`src/rtl/ampel_taktgeber_pkg.sv`:
```
// Shared widths, limits and debounce state encoding for the traffic-light clock stage.
package ampel_taktgeber_pkg;

  localparam int ZAEHLER_BREITE = 3;
  localparam logic [ZAEHLER_BREITE-1:0] ZAEHLER_MAX = 3'd7;

  typedef enum logic [1:0] {
    LOS         = 2'd0,
    PRUEF_DRUCK = 2'd1,
    GEDRUECKT   = 2'd2,
    PRUEF_LOS   = 2'd3
  } entprell_zustand_t;

  // $clog2 returns 0 for an argument of 1; registers need at least one bit.
  function automatic int breite_min1(input int wert);
    return (wert < 1) ? 1 : wert;
  endfunction

endpackage

```
`src/rtl/ampel_taktgeber_entpreller.sv`:
```
// Button conditioning: two-flop synchroniser, debounce FSM and one-cycle press pulse.
module knopf_entpreller
  import ampel_taktgeber_pkg::*;
#(
  parameter int ENTPRELL_TAKTE = 4
) (
  input  logic clk,
  input  logic rst,
  input  logic knopf_roh,
  output logic knopf
);

  localparam int ZW = breite_min1($clog2(ENTPRELL_TAKTE + 1));
  localparam logic [ZW-1:0] ZIEL = ZW'(ENTPRELL_TAKTE - 1);
  localparam logic [ZW-1:0] EINS = ZW'(1);
  localparam logic SOFORT = (ENTPRELL_TAKTE == 1);

  logic              sync1_q, sync2_q;
  entprell_zustand_t zustand_q, zustand_d;
  logic [ZW-1:0]     zaehl_q, zaehl_d;
  logic              knopf_q, knopf_d;

  // Handshake: none; knopf is a plain one-cycle strobe with no back-pressure.
  always_comb begin
    zustand_d = zustand_q;
    zaehl_d   = zaehl_q;
    knopf_d   = 1'b0;
    case (zustand_q)
      LOS: begin
        if (sync2_q) begin
          if (SOFORT) begin
            zustand_d = GEDRUECKT;
            zaehl_d   = '0;
            knopf_d   = 1'b1;
          end else begin
            zustand_d = PRUEF_DRUCK;
            zaehl_d   = EINS;
          end
        end
      end
      PRUEF_DRUCK: begin
        if (!sync2_q) begin
          zustand_d = LOS;
          zaehl_d   = '0;
        end else if (zaehl_q == ZIEL) begin
          zustand_d = GEDRUECKT;
          zaehl_d   = '0;
          knopf_d   = 1'b1;
        end else begin
          zaehl_d = zaehl_q + EINS;
        end
      end
      GEDRUECKT: begin
        if (!sync2_q) begin
          if (SOFORT) begin
            zustand_d = LOS;
            zaehl_d   = '0;
          end else begin
            zustand_d = PRUEF_LOS;
            zaehl_d   = EINS;
          end
        end
      end
      PRUEF_LOS: begin
        // Release is qualified the same way as a press but never pulses.
        if (sync2_q) begin
          zustand_d = GEDRUECKT;
          zaehl_d   = '0;
        end else if (zaehl_q == ZIEL) begin
          zustand_d = LOS;
          zaehl_d   = '0;
        end else begin
          zaehl_d = zaehl_q + EINS;
        end
      end
      default: begin
        zustand_d = LOS;
        zaehl_d   = '0;
      end
    endcase
  end

  always_ff @(posedge clk) begin
    if (rst) begin
      sync1_q   <= 1'b0;
      sync2_q   <= 1'b0;
      zustand_q <= LOS;
      zaehl_q   <= '0;
      knopf_q   <= 1'b0;
    end else begin
      sync1_q   <= knopf_roh;
      sync2_q   <= sync1_q;
      zustand_q <= zustand_d;
      zaehl_q   <= zaehl_d;
      knopf_q   <= knopf_d;
    end
  end

  assign knopf = knopf_q;

endmodule

```
`src/rtl/ampel_taktgeber.sv`:
```
// Prescaled, enable-gated phase counter with cycle-start flag and debounced button pulse.
module ampel_taktgeber
  import ampel_taktgeber_pkg::*;
#(
  parameter int TAKT_TEILER    = 1,
  parameter int ENTPRELL_TAKTE = 4
) (
  input  logic                      clk,
  input  logic                      rst,
  input  logic                      laeuft,
  input  logic                      knopf_roh,
  output logic [ZAEHLER_BREITE-1:0] counter,
  output logic                      knopf,
  output logic                      zyklus_start
);

  localparam int VW = breite_min1($clog2(TAKT_TEILER));
  localparam logic [VW-1:0] VOR_MAX = VW'(TAKT_TEILER - 1);
  localparam logic [VW-1:0] VOR_EINS = VW'(1);

  logic [VW-1:0]             vor_q, vor_d;
  logic [ZAEHLER_BREITE-1:0] zaehler_q, zaehler_d;
  logic                      zyklus_q, zyklus_d;

  always_comb begin
    vor_d     = vor_q;
    zaehler_d = zaehler_q;
    zyklus_d  = 1'b0;
    if (laeuft) begin
      if (vor_q == VOR_MAX) begin
        vor_d     = '0;
        zaehler_d = zaehler_q + 3'd1;
        // Flag the cycle in which the counter first reads 0 after a wrap.
        zyklus_d  = (zaehler_q == ZAEHLER_MAX);
      end else begin
        vor_d = vor_q + VOR_EINS;
      end
    end
  end

  always_ff @(posedge clk) begin
    if (rst) begin
      vor_q     <= '0;
      zaehler_q <= '0;
      zyklus_q  <= 1'b0;
    end else begin
      vor_q     <= vor_d;
      zaehler_q <= zaehler_d;
      zyklus_q  <= zyklus_d;
    end
  end

  assign counter      = zaehler_q;
  assign zyklus_start = zyklus_q;

  knopf_entpreller #(
    .ENTPRELL_TAKTE(ENTPRELL_TAKTE)
  ) u_entpreller (
    .clk      (clk),
    .rst      (rst),
    .knopf_roh(knopf_roh),
    .knopf    (knopf)
  );

endmodule

```
`config.mk`:
```
export PLATFORM = asap7
export DESIGN_NAME = ampel_taktgeber
export DESIGN_NICKNAME = d
export VERILOG_FILES = /design/src/rtl/ampel_taktgeber_pkg.sv /design/src/rtl/ampel_taktgeber_entpreller.sv /design/src/rtl/ampel_taktgeber.sv
export SDC_FILE = /design/constraint.sdc
export NUM_CORES = 1
export LEC_CHECK = 0
export ABC_AREA = 1
export BUFFER_PORTS_ARGS = -buffer_cell BUFx2_ASAP7_75t_R
export CORE_AREA = 1 1 5.1 5.3
export CORNER = BC
export CTS_CLUSTER_SIZE = 24
export DETAILED_ROUTE_END_ITERATION = 8
export DIE_AREA = 0 0 6.1 6.3
export PLACE_DENSITY_LB_ADDON = 0.25
export SYNTH_ARGS = -nofsm -noshare
export SYNTH_HDL_FRONTEND = slang
export SYNTH_SLANG_ARGS = --single-unit
```
`constraint.sdc`:
```
# times in ps, capacitances in fF
create_clock -name clk -period 240 [get_ports clk]
set_input_delay 12 -clock clk [delete_from_list [all_inputs] [get_ports clk]]
set_output_delay 12 -clock clk [all_outputs]
set_load 2 [all_outputs]
```
Yosys cells after proc, flatten, opt, wreduce, memory -nomap -nowiden
Cells that the tools add are included.
- input bits: 4
- register bits: 13
- output and inout port bits: 5
- logic and storage cells: 45
- $add $sub $neg: 3
- eq/ne operators: 9
- bitwise logic cells: 4
- reduce and logical (&&, ||, !) cells: 6
- multiplexer cells: 15
- operators with widths (kind ; number):
    $mux 3 ; 5
    $mux 2 ; 6
    $pmux 3 s4 ; 1
    $pmux 2 s4 ; 1
    $add 3x1->3 const B ; 2
    $reduce_or 3->1 ; 2
    $eq 2x2->1 const B ; 2
    $not 1->1 ; 4
    $reduce_and 2->1 ; 2
    $reduce_and 4->1 ; 1
    $eq 3x2->1 const B ; 1
    $eq 3x3->1 const B ; 1
    $ne 3x1->1 const B ; 1
    $ne 3x3->1 const B ; 1
    $eq 2x1->1 const B ; 1
    $logic_not 2->1 ; 1
    $mux 1 ; 2
    $ne 2x1->1 const B ; 1
    $ne 2x2->1 const B ; 1
    $add 1x1->1 const B ; 1

Longest topological paths before layout
Gate-level depths: netlist (run 1).
- word-level depth: 4
- gate-level depth with buffers: 5
- depth with buffers taken out: 5

By module
From an unflattened synthesis (run 1), not the netlist that was laid out.
- cells, all modules: 61
- area, all modules: 8.835 um2
- by module, submodules not included (module ; sequential area each (um2) ; area an instance (um2) ; times used ; cells each):
    knopf_entpreller ; 2.333 ; 5.978 ; 1 ; 39
    ampel_taktgeber ; 1.166 ; 2.858 ; 1 ; 22

Worst setup path after synthesis (run 1)
OpenSTA, ideal clock, no wires.
- path kind: reg-to-reg
- start: register u_entpreller.zustand_q[0]
- end: register u_entpreller.zustand_q[0]
- library setup time: 15.2 ps
- setup slack: 121.1 ps
- path buffers: 0
- data arrival time: 103.7 ps
- clock period less this slack: 118.9 ps
- required time: 224.8 ps
- cell stages (with the launch flop): 4
- cells stage by stage: DFFHQNx1 > INVx5 > NAND3x2 > AND3x2
- cells in the longest elaborated chain, start to end: 3
- elaborated cells on any way between the ends: 10
- those cells by class: 7 x eq/ne; 1 x mux; 2 x reduce/logical
- ends and longest elaborated chain (element ; RTL line ; RTL):
    from (decl) ; ampel_taktgeber_entpreller.sv:19 ; entprell_zustand_t zustand_q, zustand_d;
    from (signal assigned) ; ampel_taktgeber_entpreller.sv:93 ; zustand_q <= zustand_d;
    $eq 2x2->1, or another cell as far along ; ampel_taktgeber_entpreller.sv:28 ; case (zustand_q)
    $ne 3x1->1 (no source line), or another cell as far along ; n/a ;
    $reduce_and 4->1 (no source line) ; n/a ;
Parallel ways exist; a longest one is shown, timed or not.
A chain may end at the register's enable or synchronous reset.

Worst setup path in the final report (run 1)
Ends and elaborated chain as after synthesis.

==> reports/results.ini, run 1 <==
[detailed_routing]
drtAntennaViolNets=0
dr_wl_m4_um=7
m2Wirelength_um=41
drtIter0Drc=5
wl_um=101
dr.pass1.iters=2
wl_per_cell_um=1.01
drc=0
routed-via-count=446
vias_per_cell=4.46
wl_m3_um=45

[worst_hold_path]
hold_path_class=input port to flop

[floorplan]
initial_utilization=0.515
io_pins=9
coreArea_um2=16.4
dieArea_um2=38.4
fp.dieW_um=6.10
die_y_um=6.30
fp-row-count=15

[sta]
skew_ps=1.47
rsz0062_at_grt=no
period_needed_ps=117
maxSlewHeadroom=0.854
hold_violations=0
setup_viol=0
fin_crit_sh=0.489
slew_violations=0
setup_tns_ps=0
tightestPinTransition_ps=46.8
fmaxAchievable_mhz=8520

[cells_and_area]
fillers=82
synthToLayoutAreaGrowth_pct=21.4
diodes=0
drive_gt1_frac=0.457
nNetsFinal=76

[synth]
synthAdderAreaFrac=0
synth_common_cells=12 x DFFHQNx1, 7 x INVx1, 5 x NOR2x1
synth_compound_area_frac=0.0915
synth_top_area_frac=0.415
ys_types=24
synth_area_leaders=DFFHQNx1 41%, NAND3x1 7.6%, NOR2x1 5.2%
seq_area_frac_synth=0.415
syn_avg_cell_area_um2=0.148
synth_comb_area_leader=simple AND/OR/NAND/NOR gates
yosys.area_share.simple=0.345
yosysMostFrequentCell=DFFHQNx1
yosys_warnings=1
synthXorXnorAreaFrac=0.0587
ys_async_sr_fraction=0
synthesis.nets=61
synthCells=57
synth-seq-cells=12
synth_area_um2=8.44
synthFlopType=DFFHQNx1
synth_top_area_cell=DFFHQNx1

[setup_path]
crit_end=u_entpreller.zustand_q[0]$_SDFFE_PP0P_
crit_type=flop to flop
cp-startpoint=u_entpreller.zustand_q[0]$_SDFFE_PP0P_
reg2reg_slack_ps=123
required_ps=264
end_kind=flop
start_kind=flop
r2r-end=u_entpreller.zustand_q[0]$_SDFFE_PP0P_
rr_worst_depth=3
arrival_ps=141
cp_max_fo=4
r2r-start=u_entpreller.zustand_q[0]$_SDFFE_PP0P_

[pwr]
total_power_uw=138
power.leakage_nw=5.94
power.density_nw_per_um2=13400
vdd_drop_max_mv=2.63

[global_route]
grt-ovfl-total=0
track_usage=0.0375
grt_pass1_wl_um=171
grt_max_degree=8
grt_pass1_vias=431

[clock_tree]
cts_num_sinks=12
cts_buffer_depth=2
worstSkewPairLatency_ps=30
cts-root-buf=BUFx2
post-cts-setup-buffers=0
cts_made_buffers=3
clk_pin_slew_ps=16
tritoncts=done
htree_levels=1

[outcome]
status=complete, no violations

[placed_design]
dp_hpwl_um=76.5
port_buffers=8
gp_congestion=0.488

[flow_run]
drv_cap=0

-- state kept, by name, summed over array words and instances, names as in the netlist --
name                    flops
u_entpreller.knopf          1
zyklus_start                1
u_entpreller.sync2_q        1
u_entpreller.zaehl_q        3
u_entpreller.sync1_q        1
u_entpreller.zustand_q      2
counter                     3
-- timing repair --
action                    CTS  global route
hold buffers                3             0
gates resized for setup     0             0
hold endpoints to repair    5             0
-- critical path, cell delays in order (launching register included) --
cell and delay (ps):
DFFHQNx1 56, INVx5 13, NAND3x2 18, AND3x2 24
-- per-layer routing --
metal | track usage | share of wire
M7 | 0 | 0
M4 | 0.0195 | 0.069
M5 | 0.0305 | 0.069
M6 | 0 | 0
M2 | 0.0791 | 0.41
M3 | 0.0594 | 0.45
-- how the worst min path moves through the flow --
stage | startpoint | end | slack [ps] | depth (start not counted)
6_report | knopf_roh | u_entpreller.sync1_q$_SDFF_PP0_ | 5 | 3
5_1_grt | knopf_roh | u_entpreller.sync1_q$_SDFF_PP0_ | 4 | 3
4_1_cts | knopf_roh | u_entpreller.sync1_q$_SDFF_PP0_ | 4 | 3
3_5_place_dp | knopf_roh | u_entpreller.sync1_q$_SDFF_PP0_ | 26 | 2
3_3_place_gp | knopf_roh | u_entpreller.sync1_q$_SDFF_PP0_ | 26 | 2
2_1_floorplan | knopf_roh | u_entpreller.sync1_q$_SDFF_PP0_ | 14 | 1
-- layout make-up --
cell class	instances	area (um2)	share of cell area
Multi-Input combinational cell	33	4.18	0.408
Inverter	11	0.671	0.0654
Timing Repair Buffer	11	0.802	0.0782
Tap cell	30	0.875	0.0853
Clock buffer	3	0.219	0.0213
Sequential cell	12	3.50	0.341
-- power by group --
part | internal (mW) | switching, mW
sequential | 0.0776 | 0.00239
clock | 0.0169 | 0.0240
combinational | 0.00780 | 0.00889
-- placed cells by master, fill, tap and decap left out, types with 2 or more instances in the layout --
master / netlist / layout
AND3x2: 3 / 3
BUFx2: 0 / 14
NOR2x2: 2 / 2
INVx4: 3 / 3
AOI21x1: 2 / 2
NAND2x1: 2 / 2
AND2x4: 2 / 2
NOR2x1: 5 / 5
OAI21x1: 2 / 2
NAND3x1: 4 / 4
INVx1: 7 / 7
DFFHQNx1: 12 / 12
-- through the flow --
stage,worst slack [ps],area (um2),hold slack [ps],std cells,utilization
after floorplan,121,8.44,14.2,57,-
after global placement,119,9.81,25.8,94,0.598
after detailed placement,118,9.81,26.0,94,0.598
after CTS,123,10.2,4.04,100,0.625
after global routing,121,10.2,3.69,100,0.625
final,123,10.2,4.63,100,0.625
-- logic make-up (layout without fill, tap and decap cells) --
| logic type | after synthesis | after routing |
|---|---|---|
| xor gates and xnor gates | 3 | 3 |
| DFF | 12 | 12 |
| buffers and inverters | 12 | 25 |
| and+or+nand+nor | 23 | 23 |
| AOI/OAI and AO/OA | 7 | 7 |
Note: power is estimated with default switching activity, not from simulation.
==> inputs of run 2 (changes only) <==
Settings changed: CORE_AREA 1 1 5.1 5.3 to default, CORE_UTILIZATION from default to 49, DIE_AREA 0 0 6.1 6.3 to default.
Clock period 240 ps to 102 ps, I/O delays scaled along.
==> reports/results.ini, run 2 (same netlist as run 1, synthesis figures left out) <==
[setup_path]
end_kind=flop
cp_top_family=flip-flops
start_kind=flop
arrival_ps=134  ; -7 ps
path_cells=XOR2x1 -> OA211x2
critPathSlowestCell=DFFHQNx1
path_buf_inv=0  ; -1
required_ps=125  ; -139 ps
crit_type=flop to flop
cp_max_fo=4  ; unchanged
critPathMaxStageDelay_ps=48  ; -8 ps

[worst_hold_path]
hold_path_class=input port to flop

[pwr]
internal-power_uw=270  ; +160%
vdd_drop_max_mv=9.07  ; +250%
p_seq_frac=0.522  ; -0.059
p_comb_frac=0.134  ; +0.013
pwr-share-clk=0.344  ; +0.046
power.leakage_nw=7.44  ; +25%
power.density_nw_per_um2=31600  ; +140%
total_power_uw=360  ; +160%
p_sw_uw=89.7  ; +150%
switching_share=0.250  ; -0.00689

[cells_and_area]
synthToLayoutAreaGrowth_pct=34.9
utilization=0.685  ; +0.0602
diodes=0  ; unchanged
drive_gt1_frac=0.582  ; +0.125
layout_common_cells=12 x BUFx2, 9 x DFFHQNx1, 8 x BUFx3, 6 x INVx1, 5 x NOR2x1
final_common_cell=BUFx2
final-instance-count-excl-fill=109  ; +9.0%
nNetsFinal=84  ; +11%

[placed_design]
port_buffers=8  ; unchanged
place_ws_ps=-13.9  ; -132 ps
dp_hpwl_um=94.2  ; +23%
gp_congestion=0.498  ; +2.1%
dp.cells=98  ; +4.3%

[clock_tree]
worstSkewPairLatency_ps=30  ; about the same
htree_levels=1  ; unchanged
cts-root-buf=BUFx2
tritoncts=done
cts_num_sinks=12  ; unchanged
clk_pin_slew_ps=17  ; about the same
cts_made_buffers=3  ; unchanged
cts_buffer_depth=2  ; unchanged

[detailed_routing]
wl_per_cell_um=1.11  ; +9.9%
drc=0  ; unchanged
dr.pass1.iters=2  ; unchanged
drtAntennaViolNets=0  ; unchanged
drtIter0Drc=5  ; unchanged
routed-via-count=515  ; +15%
wl_um=121  ; +20%
vias_per_cell=4.72  ; +5.9%

[global_route]
grt_pass1_wl_um=209  ; +22%
track_usage=0.0479  ; +0.0104
grt_max_degree=8  ; unchanged
grt_pass1_vias=519  ; +20%
grt-ovfl-total=0  ; unchanged

[floorplan]
initial_utilization=0.508  ; -0.00678
coreArea_um2=16.6  ; +1.3%
die_y_um=6.15  ; -2.4%
io_pins=9  ; unchanged
fp.dieW_um=6.15  ; +0.82%
dieArea_um2=37.8  ; -1.6%
fp-row-count=15  ; unchanged

[sta]
setup_ws_ps=-9.30  ; -132 ps
skew_ps=1.64  ; +0.177 ps
tightestPinTransition_ps=38.3  ; -8.46 ps
slew_violations=0  ; unchanged
period_needed_ps=111  ; -6.02 ps
rsz0062_at_grt=yes
maxSlewHeadroom=0.880  ; +0.0264
fin_crit_sh=1.09  ; +0.602
hold_violations=0  ; unchanged
fmaxAchievable_mhz=8980  ; +5.4%
setup_viol=10  ; +10

[outcome]
violations=negative setup slack
status=complete, but fails checks

[flow_run]
drv_cap=0  ; unchanged

==> run 2: changes by cell type in the layout (fill, tap and decap cells not counted), sizes merged <==
cell / previous run / this run
BUF: 14 / 23
==> run 2: area by class of cell <==
type / count / area, um2
multi-input combinational: 33 / 4.30
inverter: 11 / 0.685
tap: 30 / 0.875
clock buffer: 4 / 0.335
timing repair buffer: 19 / 1.65
sequential: 12 / 3.54
fill: 82 / 5.23
==> run 2: timing repair <==
item / CTS / global route
hold buffers: 4 / 0
endpoints found under the hold margin: 6 / 0
setup endpoints to repair: 10 / 13
setup buffers: 3 / 0
pin swaps: 5 / 11
gates resized for setup: 7 / 3
==> run 2: worst register-to-register path, stage by stage, from the launching register on <==
cell and delay, ps:
DFFHQNx1 48, XOR2x1 30, OA211x2 26
==> run 2: worst paths after layout <==
path / end / cells past startpoint / slack [ps] / start
worst max-delay path: u_entpreller.zaehl_q[0]$_SDFFE_PP0P_ / 2 / -9 / u_entpreller.sync2_q$_SDFF_PP0_
worst min-delay path: u_entpreller.zaehl_q[2]$_SDFFE_PP0P_ / 3 / 2 / rst
worst max register to register: u_entpreller.zaehl_q[0]$_SDFFE_PP0P_ / 2 / -9 / u_entpreller.sync2_q$_SDFF_PP0_
worst min register to register: u_entpreller.sync2_q$_SDFF_PP0_ / 1 / 32 / u_entpreller.sync1_q$_SDFF_PP0_
==> run 2: metrics by stage <==
| stage | setup TNS (ps) | hold slack [ps] | area, um2 |
|---|---|---|---|
| 2_1_floorplan | -59.2 | 7.25 | 8.47 |
| 3_3_place_gp | -63.9 | 18.9 | 10.2 |
| 3_5_place_dp | -76.1 | 19.1 | 10.2 |
| 4_1_cts | -64.3 | 0.928 | 11.2 |
| 5_1_grt | -90.2 | 0.702 | 11.4 |
| 6_report | -59.3 | 1.94 | 11.4 |
==> run 2: power groups by stage <==
stage                     logic, mW  clock network [mW]  registers (mW)
final                        0.0481               0.124           0.188
after global routing         0.0496               0.130           0.188
after CTS                    0.0472               0.124           0.188
after detailed placement     0.0394                   0           0.194
after global placement       0.0391                   0           0.194
after floorplan              0.0304                   0           0.194
==> run 2: metal layers <==
metal	wire, um	global-route usage
M2	47	0.0924
M6	0	0
M5	5	0.0267
M4	7	0.0260
M7	0	0
M3	60	0.0919
==> inputs of run 3 (changes only) <==
Settings changed: CORE_AREA from default to 1 1 5.1 5.3, CORE_UTILIZATION 49 to default, DIE_AREA from default to 0 0 6.1 6.3.
Clock period 102 ps to 125 ps, I/O delays scaled along.
==> reports/results.ini, run 3 (same netlist as run 1, synthesis figures left out) <==
[clock_tree]
worstSkewPairLatency_ps=30  ; about the same
cts_buffer_depth=2  ; unchanged
clk_pin_slew_ps=17  ; about the same
htree_levels=1  ; unchanged
cts_made_buffers=3  ; unchanged
cts_num_sinks=12  ; unchanged
tritoncts=done
cts-root-buf=BUFx2
post-cts-setup-buffers=0  ; -3

[sta]
tightestPinTransition_ps=38.0  ; -0.356 ps
setup_tns_ps=0  ; +59.3 ps
fin_hold_ws_ps=2.97  ; +1.02 ps
rsz0062_at_grt=no
skew_ps=1.62  ; -0.0295 ps
slew_violations=0  ; unchanged
fmaxAchievable_mhz=8800  ; -2.0%
period_needed_ps=114  ; +2.29 ps
fin_crit_sh=0.909  ; -0.182
hold_violations=0  ; unchanged
maxSlewHeadroom=0.881  ; +0.00111
setup_viol=0  ; -10

[cells_and_area]
diodes=0  ; unchanged
nNetsFinal=79  ; -6.0%
final_common_cell=BUFx2
drive_gt1_frac=0.486  ; -0.0958
final_cell_area_um2=10.6  ; -6.8%
layout_common_cells=15 x BUFx2, 12 x DFFHQNx1, 7 x INVx1, 5 x NOR2x1, 4 x NAND3x1
synthToLayoutAreaGrowth_pct=25.7

[global_route]
track_usage=0.0416  ; -0.00633
grt_pass1_vias=459  ; -12%
grt-ovfl-total=0  ; unchanged
grt_max_degree=8  ; unchanged
grt_pass1_wl_um=185  ; -11%

[floorplan]
dieArea_um2=38.4  ; +1.6%
io_pins=9  ; unchanged
die_y_um=6.30  ; +2.4%
fp-row-count=15  ; unchanged
coreArea_um2=16.4  ; -1.3%
initial_utilization=0.515  ; +0.00678
fp.dieW_um=6.10  ; -0.81%

[placed_design]
gp_congestion=0.486  ; -2.4%
port_buffers=8  ; unchanged
dpl-instance-area_um2=9.99  ; -2.0%
dp_hpwl_um=83.2  ; -12%

[worst_hold_path]
hold_path_class=input port to flop
whs_endpoint=u_entpreller.zaehl_q[2]$_SDFFE_PP0P_
hold_depth=3  ; unchanged
hp-start=rst

[pwr]
power.density_nw_per_um2=27100  ; -14%
p_sw_uw=71.6  ; -20%
internal-power_uw=216  ; -20%
p_seq_frac=0.532  ; +0.010
switching_share=0.249  ; -0.000746
pwr-share-clk=0.351  ; +0.007
power.leakage_nw=6.36  ; -15%
vdd_drop_max_mv=6.23  ; -31%
p_comb_frac=0.117  ; -0.017

[setup_path]
cp_max_fo=4  ; unchanged
reg2reg_slack_ps=11  ; +21 ps
critPathMaxStageDelay_ps=50  ; +2 ps
end_kind=flop
crit_type=flop to flop
cp_top_family=simple AND/OR/NAND/NOR gates
path_buf_inv=0  ; unchanged
rr_worst_depth=3  ; +1
critPathSlowestCell=DFFHQNx1
start_kind=flop
r2r-start=u_entpreller.zaehl_q[1]$_SDFFE_PP0P_
arrival_ps=138  ; +4 ps
path_cells=NOR2x2 -> NAND3x2 -> AND3x2
r2r-end=u_entpreller.zustand_q[0]$_SDFFE_PP0P_
required_ps=150  ; +24 ps

[outcome]
status=complete, no violations

[detailed_routing]
wl_um=105  ; -13%
drc=0  ; unchanged
wl_per_cell_um=1.01  ; -9.1%
drtAntennaViolNets=0  ; unchanged
drtIter0Drc=4  ; -1
vias_per_cell=4.54  ; -3.9%
routed-via-count=472  ; -8.3%
dr.pass1.iters=2  ; unchanged

[flow_run]
drv_cap=0  ; unchanged

## run 3: changes by cell type in the layout (fill, tap and decap cells not counted), sizes merged
| cell | delta |
|---|---|
| BUF | -5 |
## run 3: worst max-delay path by stage
stage / startpoint / endpoint / slack (ps) / depth (start not counted)
CTS: u_entpreller.zaehl_q[1]$_SDFFE_PP0P_ / u_entpreller.zustand_q[0]$_SDFFE_PP0P_ / 11 / 3
global placement: u_entpreller.zaehl_q[0]$_SDFFE_PP0P_ / u_entpreller.zustand_q[0]$_SDFFE_PP0P_ / 8 / 3
detailed placement: u_entpreller.zaehl_q[1]$_SDFFE_PP0P_ / u_entpreller.zustand_q[0]$_SDFFE_PP0P_ / 6 / 3
global route: u_entpreller.zaehl_q[1]$_SDFFE_PP0P_ / u_entpreller.zustand_q[0]$_SDFFE_PP0P_ / 7 / 3
floorplan: u_entpreller.zustand_q[0]$_SDFFE_PP0P_ / u_entpreller.zustand_q[0]$_SDFFE_PP0P_ / 6 / 3
finish: u_entpreller.zaehl_q[1]$_SDFFE_PP0P_ / u_entpreller.zustand_q[0]$_SDFFE_PP0P_ / 11 / 3
## run 3: layout make-up
class / instances / area, um2
clock buffer: 4 / 0.335
multi-input combinational: 33 / 4.18
sequential: 12 / 3.50
timing repair buffer: 14 / 1.05
fill: 85 / 5.79
tap: 30 / 0.875
inverter: 11 / 0.671
## run 3: metrics by stage
step                utilization  worst slack, ps  cells  power (mW)
floorplan                     -             6.06     57       0.183
global placement          0.609             8.10     96       0.189
detailed placement        0.609             5.70     96       0.189
CTS                       0.647             10.7    104       0.290
global route              0.647             7.05    104       0.296
finish                    0.647             11.4    104       0.288
## run 3: routing by layer
metal  track usage  vias up  routed length [um]
M1               -      207                   -
M2          0.0844      239                  42
M3          0.0692       16                  49
M4          0.0298       10                   8
M5          0.0250        0                   5
M6               0        0                   0
M7               0        -                   0
## run 3: worst min-delay path: stages
cell and delay, ps:
BUFx2 10, BUFx2 20, AOI21x1 8
## run 3: what timing repair did
action,CTS,global route
hold buffers,4,0
setup endpoints to repair,0,0
resized for setup,0,0
hold endpoints to repair,6,0
## run 3: power groups by stage
stage / Combinational (mW) / Clock, mW / Sequential (mW)
3_3_place_gp: 0.0310 / 0 / 0.158
6_report: 0.0336 / 0.101 / 0.153
5_1_grt: 0.0350 / 0.108 / 0.153
4_1_cts: 0.0340 / 0.103 / 0.153
3_5_place_dp: 0.0310 / 0 / 0.158
2_1_floorplan: 0.0249 / 0 / 0.158
